**config.mk**
```make
export PLATFORM = asap7
export DESIGN_NAME = tic_tac_toe_input_ctrl
export DESIGN_NICKNAME = d
export VERILOG_FILES = /design/src/rtl/tic_tac_toe_input_ctrl.sv
export SDC_FILE = /design/constraint.sdc
export NUM_CORES = 1
export LEC_CHECK = 0
export BUFFER_PORTS_ARGS = -buffer_cell BUFx4_ASAP7_75t_R
export CORE_UTILIZATION = 51
export CORNER = BC
export DETAILED_ROUTE_END_ITERATION = 12
export GPL_TIMING_DRIVEN = 0
export PLACE_DENSITY = 0.77
export SLEW_MARGIN = 20
export SYNTH_ARGS = -nofsm -noshare
export SYNTH_HDL_FRONTEND = slang
export SYNTH_SLANG_ARGS = --single-unit
```
**constraint.sdc**
```tcl
# times in ps, capacitances in fF
create_clock -name clk -period 230 [get_ports clk]
set_input_delay 34.5 -clock clk [delete_from_list [all_inputs] [get_ports clk]]
set_output_delay 34.5 -clock clk [all_outputs]
set_load 0.5 [all_outputs]
```
**src/rtl/tic_tac_toe_input_ctrl.sv**
```systemverilog
// Player-input front end: button debounce, move validation, X/O strobes.
// Optional idle auto-move when MOVE_TIMEOUT_EN is defined.
module tic_tac_toe_input_ctrl #(
    parameter int DEBOUNCE_CYCLES = 250000,
    parameter int SETTLE_MAX      = 4,
    parameter int TIMEOUT_CYCLES  = 500000000
) (
    input  logic        clk,
    input  logic        rst,
    input  logic        btn_confirm,
    input  logic [3:0]  sw_position,
    input  logic [17:0] board,
    input  logic [1:0]  who,
    output logic        playX,
    output logic        playO,
    output logic [3:0]  playerX_position,
    output logic [3:0]  playerO_position,
    output logic        turn,
    output logic        move_err,
    output logic        auto_move,
    output logic        game_over
);

    localparam int CW = $clog2(DEBOUNCE_CYCLES);
    localparam logic [CW-1:0] DB_LAST = CW'(DEBOUNCE_CYCLES - 1);
    localparam int SW = $clog2(SETTLE_MAX + 1);
    localparam logic [SW-1:0] ST_LAST = SW'(SETTLE_MAX - 1);

    typedef enum logic [1:0] {
        S_WAIT,
        S_ISSUE,
        S_SETTLE,
        S_DONE
    } state_t;

    state_t state, state_nx;

    logic          sync1, sync2, level, level_d;
    logic [CW-1:0] db_cnt;
    logic          press;
    logic [31:0]   board_ext;
    logic [1:0]    sel_cell, iss_cell;
    logic          board_full, end_cond, move_ok, cell_set;
    logic [3:0]    pos_q;
    logic [SW-1:0] settle_cnt;
    logic          play_x_d, play_o_d, err_d;
    logic          tmo_fire;
    logic [3:0]    free_pos;

    always_ff @(posedge clk) begin
        if (!rst) begin
            sync1   <= 1'b0;
            sync2   <= 1'b0;
            level   <= 1'b0;
            level_d <= 1'b0;
            db_cnt  <= '0;
        end else begin
            sync1   <= btn_confirm;
            sync2   <= sync1;
            level_d <= level;
            if (sync2 == level)
                db_cnt <= '0;
            else if (db_cnt == DB_LAST) begin
                level  <= sync2;
                db_cnt <= '0;
            end else
                db_cnt <= db_cnt + 1'b1;
        end
    end

    assign press = level & ~level_d;

    // padded so codes 9..15 index harmless zero bits
    assign board_ext = {14'd0, board};
    assign sel_cell  = board_ext[{sw_position, 1'b0} +: 2];
    assign iss_cell  = board_ext[{pos_q, 1'b0} +: 2];

    always_comb begin
        board_full = 1'b1;
        for (int i = 0; i < 9; i++)
            if (board[2*i +: 2] == 2'b00)
                board_full = 1'b0;
    end

    assign end_cond = (who != 2'b00) | board_full;
    assign move_ok  = (sw_position < 4'd9) && (sel_cell == 2'b00);
    assign cell_set = (iss_cell != 2'b00);

`ifdef MOVE_TIMEOUT_EN
    localparam int TW = $clog2(TIMEOUT_CYCLES);
    localparam logic [TW-1:0] TMO_LAST = TW'(TIMEOUT_CYCLES - 1);

    logic [TW-1:0] tmo_cnt;
    logic          auto_q, auto_move_q;

    always_ff @(posedge clk) begin
        if (!rst || state != S_WAIT)
            tmo_cnt <= '0;
        else
            tmo_cnt <= tmo_cnt + 1'b1;
    end

    always_comb begin
        free_pos = 4'd0;
        for (int i = 8; i >= 0; i--)
            if (board[2*i +: 2] == 2'b00)
                free_pos = 4'(i);
    end

    assign tmo_fire = (state == S_WAIT) && (tmo_cnt == TMO_LAST)
                      && !press && !end_cond;

    always_ff @(posedge clk) begin
        if (!rst) begin
            auto_q      <= 1'b0;
            auto_move_q <= 1'b0;
        end else begin
            if (state == S_WAIT)
                auto_q <= tmo_fire;
            auto_move_q <= (state == S_ISSUE) && auto_q;
        end
    end

    assign auto_move = auto_move_q;
`else
    assign tmo_fire  = 1'b0;
    assign free_pos  = 4'd0;
    // constant false; the timeout length only matters when the feature is built
    assign auto_move = (TIMEOUT_CYCLES < 0);
`endif

    always_comb begin
        state_nx = state;
        unique case (state)
            S_WAIT: begin
                if (end_cond)
                    state_nx = S_DONE;
                else if (press) begin
                    if (move_ok)
                        state_nx = S_ISSUE;
                end else if (tmo_fire)
                    state_nx = S_ISSUE;
            end
            S_ISSUE:
                state_nx = S_SETTLE;
            S_SETTLE: begin
                if (cell_set)
                    state_nx = end_cond ? S_DONE : S_WAIT;
                else if (settle_cnt == ST_LAST)
                    state_nx = S_WAIT;
            end
            S_DONE:
                state_nx = S_DONE;
        endcase
    end

    always_comb begin
        play_x_d  = (state == S_ISSUE) && !turn;
        play_o_d  = (state == S_ISSUE) && turn;
        err_d     = ((state == S_WAIT) && !end_cond && press && !move_ok)
                  || ((state == S_SETTLE) && !cell_set
                      && (settle_cnt == ST_LAST));
        game_over = (state == S_DONE);
    end

    always_ff @(posedge clk) begin
        if (!rst) begin
            state            <= S_WAIT;
            turn             <= 1'b0;
            pos_q            <= 4'd0;
            settle_cnt       <= '0;
            playX            <= 1'b0;
            playO            <= 1'b0;
            move_err         <= 1'b0;
            playerX_position <= 4'd0;
            playerO_position <= 4'd0;
        end else begin
            state    <= state_nx;
            playX    <= play_x_d;
            playO    <= play_o_d;
            move_err <= err_d;
            if (state == S_WAIT && state_nx == S_ISSUE)
                pos_q <= press ? sw_position : free_pos;
            if (play_x_d)
                playerX_position <= pos_q;
            if (play_o_d)
                playerO_position <= pos_q;
            settle_cnt <= (state == S_SETTLE) ? settle_cnt + 1'b1 : '0;
            if (state == S_SETTLE && cell_set)
                turn <= ~turn;
        end
    end

endmodule

```
==> impl_metrics.json, run 1 <==
{
  "outcome": "finished with violations",
  "violations": "setup timing",
  "grt_use_total": 0.0727,
  "die_h_um": 9.84,
  "synth_warnings": 1,
  "final_area_sq_um": 38.5,
  "skew_ps": 3.75,
  "synthesis.nets": 276,
  "clk_latency_ps": 41,
  "synthesis.area_sq_um": 31.3,
  "cts_resized": 0,
  "grt.busiest_layer": "M2",
  "design.core.area_sq_um": 58.8,
  "rsz0062_at_grt": "yes",
  "crit_path_top_delay_cell": "DFFHQNx1",
  "h-tree-depth": 2,
  "cts_root_buf": "BUFx2",
  "drt_first_pass_iters": 2,
  "clockBufferDepth": 2,
  "cts_made_buffers": 5,
  "synth.distinct_cells": 30,
  "cp.required_ps": 264,
  "rows": 28,
  "crit_chain": "OR5x1 > OR5x2 > OR4x2 > OR5x1 > XOR2x2 > AND2x4",
  "worstSetupEndpointType": "flip-flop",
  "detail_route.iter0.violations": 33,
  "power.density_nw_per_um2": 14100,
  "clk_pin_slew_ps": 29,
  "yosysTopAreaCell": "DFFHQNx1",
  "vias_per_cell": 6.20,
  "num_io_pins": 41,
  "path_delay_family": "simple AND/OR/NAND/NOR gates",
  "fin_setup_tns_ps": -9.85,
  "grt_overflow": 0,
  "cap_violations": 0,
  "period_needed_ps": 238,
  "hpwl_um": 429,
  "fin_nets": 331,
  "start_kind": "flip-flop",
  "multiInputGateArea_sq_um": 16.7,
  "relSlewSlack": 0.866,
  "m3_usage": 0.142,
  "cp_max_fo": 5,
  "layout_common_cells": "DFFHQNx1, BUFx4, AND3x1",
  "synthArstFlopShare": 0,
  "cts_tree": "built",
  "leakage_nw": 26.2,
  "start_util": 0.533,
  "layout-drive-gt1-share": 0.410,
  "nFillCells": 338,
  "grtUsagem4": 0.0341,
  "gp_congestion": 0.520,
  "whs_path_depth": 2,
  "cp.depth": 6,
  "crit_buf_inv": 0,
  "cpMostUsedCell": "OR5x1",
  "post-route-period-util": 1.04,
  "critPathLaunch": "db_cnt[1]",
  "drt_wl_total_um": 548,
  "layout_commonest_cell": "DFFHQNx1",
  "hp-class": "input port to flip-flop",
  "syn-mean-instance-area_sq_um": 0.126,
  "worstMarginPinSlew_ps": 43.0,
  "synth_top_area_share": 0.400,
  "grt_util_m2": 0.156,
  "ir_worst_vdd_v": 0.00331,
  "setup_viol": 2,
  "maxSlewViolCount": 0,
  "die_w_um": 9.84,
  "drc": 0,
  "dieArea_sq_um": 96.8,
  "worstPathArrival_ps": 272,
  "reg2reg_depth": 6,
  "synth_ff_type": "DFFHQNx1",
  "routedWlPerCell_um": 1.52,
  "seq_area_frac_synth": 0.400,
  "slowest_delay_ps": 42,
  "synth_area_leaders": "DFFHQNx1, AND3x1, NAND2x1, OA211x2, INVx1",
  "syn2layout_area_growth_pct": 22.9,
  "hp-start": "btn_confirm",
  "grt_pass1_wl_um": 930,
  "port-buffer-count": 38,
  "seq_area_sq_um": 12.5,
  "rr_startpoint": "db_cnt[1]",
  "hold_violations": 0,
  "ys_seq_elements": 43,
  "cts_sinks": 43,
  "worst_slack_ps": -8.36,
  "grt_start_max_net_pins": 14,
  "crit_type": "flip-flop to flip-flop",
  "place_area_sq_um": 36.9,
  "diodes": 0,
  "synthCells": 249,
  "num_vias": 2240,
  "postRouteAntennaNets": 0,
  "grt_pass1_vias": 2141,
  "fmax_mhz": 4200
}
-- where the power goes --
part,leakage [nW],internal (W),switching (W)
sequential,7.05,0.000290,0.00000589
combinational,18.5,0.0000467,0.0000339
clock,0.582,0.0000719,0.0000951
-- worst paths after layout --
check / endpoint / slack (ps)
worst min register to register: sync2 / 41
worst max-delay path: db_cnt[17] / -8
worst max register to register: db_cnt[17] / -8
worst min-delay path: sync1 / 9
-- timing repair --
| item | 4_1_cts | 5_1_grt |
|---|---|---|
| hold buffers | 0 | 0 |
| endpoints found under the setup margin | 4 | 4 |
| pin swaps | 3 | 1 |
| gates cloned | 0 | 0 |
| setup buffers | 9 | 1 |
-- cells in the mapped netlist (5+ instances only) --
master    count
AND3x1       32
INVx1        31
AND2x2       12
OR4x1         6
OR3x1         9
DFFHQNx1     43
OA21x2        5
BUFx2        10
OAI21x1       5
NAND2x1      25
XOR2x2        5
NOR2x1        5
OR2x2        11
AO21x1        8
OA211x2      13
-- cell type report --
type	instances	area share
Buffer	10	0.0189
Clock buffer	7	0.0185
Clock inverter	1	0.00189
Inverter	31	0.0352
Multi-Input combinational cell	164	0.433
Sequential cell	43	0.326
Tap cell	56	0.0424
Tie cell	1	0.00114
Timing Repair Buffer	48	0.123
-- state kept, by name (all words and copies together), names as in the netlist, 2 cells and up --
signal            count
state                 2
playerX_position      4
playerO_position      4
settle_cnt            3
pos_q                 4
db_cnt               18
-- through the flow --
step / utilization / total power [W] / setup slack [ps] / cells / hold WS [ps]
floorplan: - / 0.000356 / -29.1 / 249 / 36.7
global route: 0.655 / 0.000558 / -12.7 / 361 / 6.27
detailed placement: 0.627 / 0.000388 / -39.3 / 343 / 42.6
global placement: 0.627 / 0.000387 / -38.4 / 343 / 42.8
CTS: 0.654 / 0.000547 / -9.27 / 360 / 7.51
finish: 0.655 / 0.000544 / -8.36 / 361 / 8.97
-- logic make-up (layout without fill, tap and decap cells) --
family / after synthesis / after routing / synth area share
AOI/OAI and AO/OA: 38 / 38 / 0.143
xor gates and xnor gates: 5 / 5 / 0.0256
buffers and inverters: 41 / 97 / 0.0665
DFF: 43 / 43 / 0.400
other: 1 / 1 / 0.00140
and+or+nand+nor: 121 / 121 / 0.364
-- metal layers --
| metal | up-vias | routed length [um] |
|---|---|---|
| M1 | 961 | - |
| M4 | 13 | 57 |
| M2 | 1155 | 220 |
| M5 | 0 | 14 |
| M6 | 0 | 0 |
| M3 | 111 | 256 |
| M7 | - | 0 |
No activity file was read; power rests on OpenSTA's default activity.
==> inputs of run 2 (changes only) <==
Settings changed: CORE_MARGIN set to 2.
==> impl_metrics.json, run 2 (synthesis results as in run 1) <==
{
  "cp.required_ps": 266,
  "routedWlPerCell_um": 1.69,
  "violations": "setup timing",
  "hold_slack_ps": 8.54,
  "seq_area_sq_um": 12.5,
  "power.density_nw_per_um2": 14200,
  "preCtsSetupSlack_ps": -39.4,
  "worstPathArrival_ps": 273,
  "rsz0062_at_grt": "yes",
  "routed-wl-m4_um": 64,
  "netSwitchingFraction": 0.248,
  "rows": 28,
  "relSlewSlack": 0.864,
  "cap_violations": 0,
  "final_area_sq_um": 38.3,
  "grt_pass1_wl_um": 991,
  "postRouteAntennaNets": 0,
  "drc": 0,
  "multiInputGateArea_sq_um": 16.7,
  "worstSetupEndpointType": "flip-flop",
  "grt_pass1_vias": 2115,
  "vias_per_cell": 6.26,
  "cp_max_fo": 6,
  "utilization": 0.652,
  "internal_power_w": 0.000409,
  "clk_latency_ps": 40,
  "layout_commonest_cell": "DFFHQNx1",
  "largest_reg_flops": 18,
  "grt_start_max_net_pins": 14,
  "start_kind": "flip-flop",
  "cts_root_buf": "BUFx2",
  "wl_m2_um": 233,
  "die_w_um": 11.8,
  "maxSlewViolCount": 0,
  "cts_resized": 0,
  "num_vias": 2246,
  "setup_viol": 3,
  "skew_ps": 3.44,
  "clockBufferDepth": 2,
  "highest_layer": "M5",
  "cts_made_buffers": 5,
  "post-route-period-util": 1.03,
  "leakage_nw": 25.9,
  "drt_wl_total_um": 606,
  "layout-drive-gt1-share": 0.406,
  "cts_tree": "built",
  "m3_wirelength_um": 290,
  "diodes": 0,
  "fin_nets": 329,
  "period_needed_ps": 238,
  "clk_pin_slew_ps": 30,
  "start_util": 0.533,
  "detail_route.iter0.violations": 60,
  "cts_sinks": 43,
  "r2r_slack_ps": -8,
  "outcome": "finished with violations",
  "hold_violations": 0,
  "syn2layout_area_growth_pct": 22.3,
  "hp-class": "input port to flip-flop",
  "worstMarginPinSlew_ps": 43.5,
  "place_area_sq_um": 36.9,
  "fmax_mhz": 4210,
  "crit_type": "flip-flop to flip-flop",
  "die_h_um": 11.8,
  "layout_common_cells": "DFFHQNx1, BUFx4, AND3x1",
  "power.share.sequential": 0.545,
  "nFillCells": 323,
  "fin_setup_tns_ps": -10.3,
  "comb_power_share": 0.149,
  "cts_hold_buf": 0,
  "drt_first_pass_iters": 4,
  "clkPwrFrac": 0.307,
  "num_io_pins": 41,
  "port-buffer-count": 38,
  "switching_power_w": 0.000135,
  "ir_worst_vdd_v": 0.00367,
  "hpwl_um": 473,
  "design.core.area_sq_um": 58.8,
  "h-tree-depth": 2,
  "dieArea_sq_um": 140,
  "largest_register": "db_cnt",
  "grt_overflow": 0,
  "worst_slack_ps": -7.56,
  "grt_use_total": 0.0545,
  "gp_congestion": 0.534
}
[run 2: cell count changes in the layout (fill, tap and decap cells not counted), sizes merged]
cell,delta
BUF,-2
[run 2: path summary, 6_finish.rpt]
kind / from / depth (start not counted) / end
min reg2reg: sync1 / 2 / sync2
max reg2reg: db_cnt[3] / 6 / db_cnt[17]
max: db_cnt[3] / 6 / db_cnt[17]
min: btn_confirm / 2 / sync1
[run 2: critical path: stages, from the launching register on]
cell	delay [ps]
DFFHQNx1	42
OR5x1	37
OR5x2	41
OR4x2	39
OR5x1	33
XOR2x2	27
AND2x4	13
[run 2: layout make-up]
type,instances,share of cell area
Timing Repair Buffer,46,0.119
Sequential cell,43,0.327
Tie cell,1,0.00114
Multi-Input combinational cell,164,0.435
Clock buffer,7,0.0186
Tap cell,56,0.0426
Inverter,31,0.0354
Buffer,10,0.0190
Clock inverter,1,0.00190
[run 2: per-layer routing]
metal	GRT usage	up-vias
M7	0	-
M1	-	957
M6	0	0
M3	0.106	96
M5	0.0178	0
M4	0.0306	16
M2	0.111	1177
[run 2: metrics by stage]
stage | cells | total power [W]
3_5_place_dp | 343 | 0.000388
6_report | 359 | 0.000544
2_1_floorplan | 249 | 0.000356
5_1_grt | 359 | 0.000557
3_3_place_gp | 343 | 0.000388
4_1_cts | 358 | 0.000546
[run 2: what timing repair did]
action / 4_1_cts / 5_1_grt
endpoints found under the setup margin: 4 / 3
setup buffers: 7 / 1
pin swaps: 4 / 0
endpoints found under the hold margin: 0 / 0
[run 2: power groups by stage]
stage | registers, W | logic, W | clock network [W]
final | 0.000296 | 0.0000809 | 0.000167
after global routing | 0.000297 | 0.0000847 | 0.000176
after CTS | 0.000296 | 0.0000813 | 0.000168
after detailed placement | 0.000308 | 0.0000806 | 0
after global placement | 0.000308 | 0.0000802 | 0
after floorplan | 0.000307 | 0.0000491 | 0
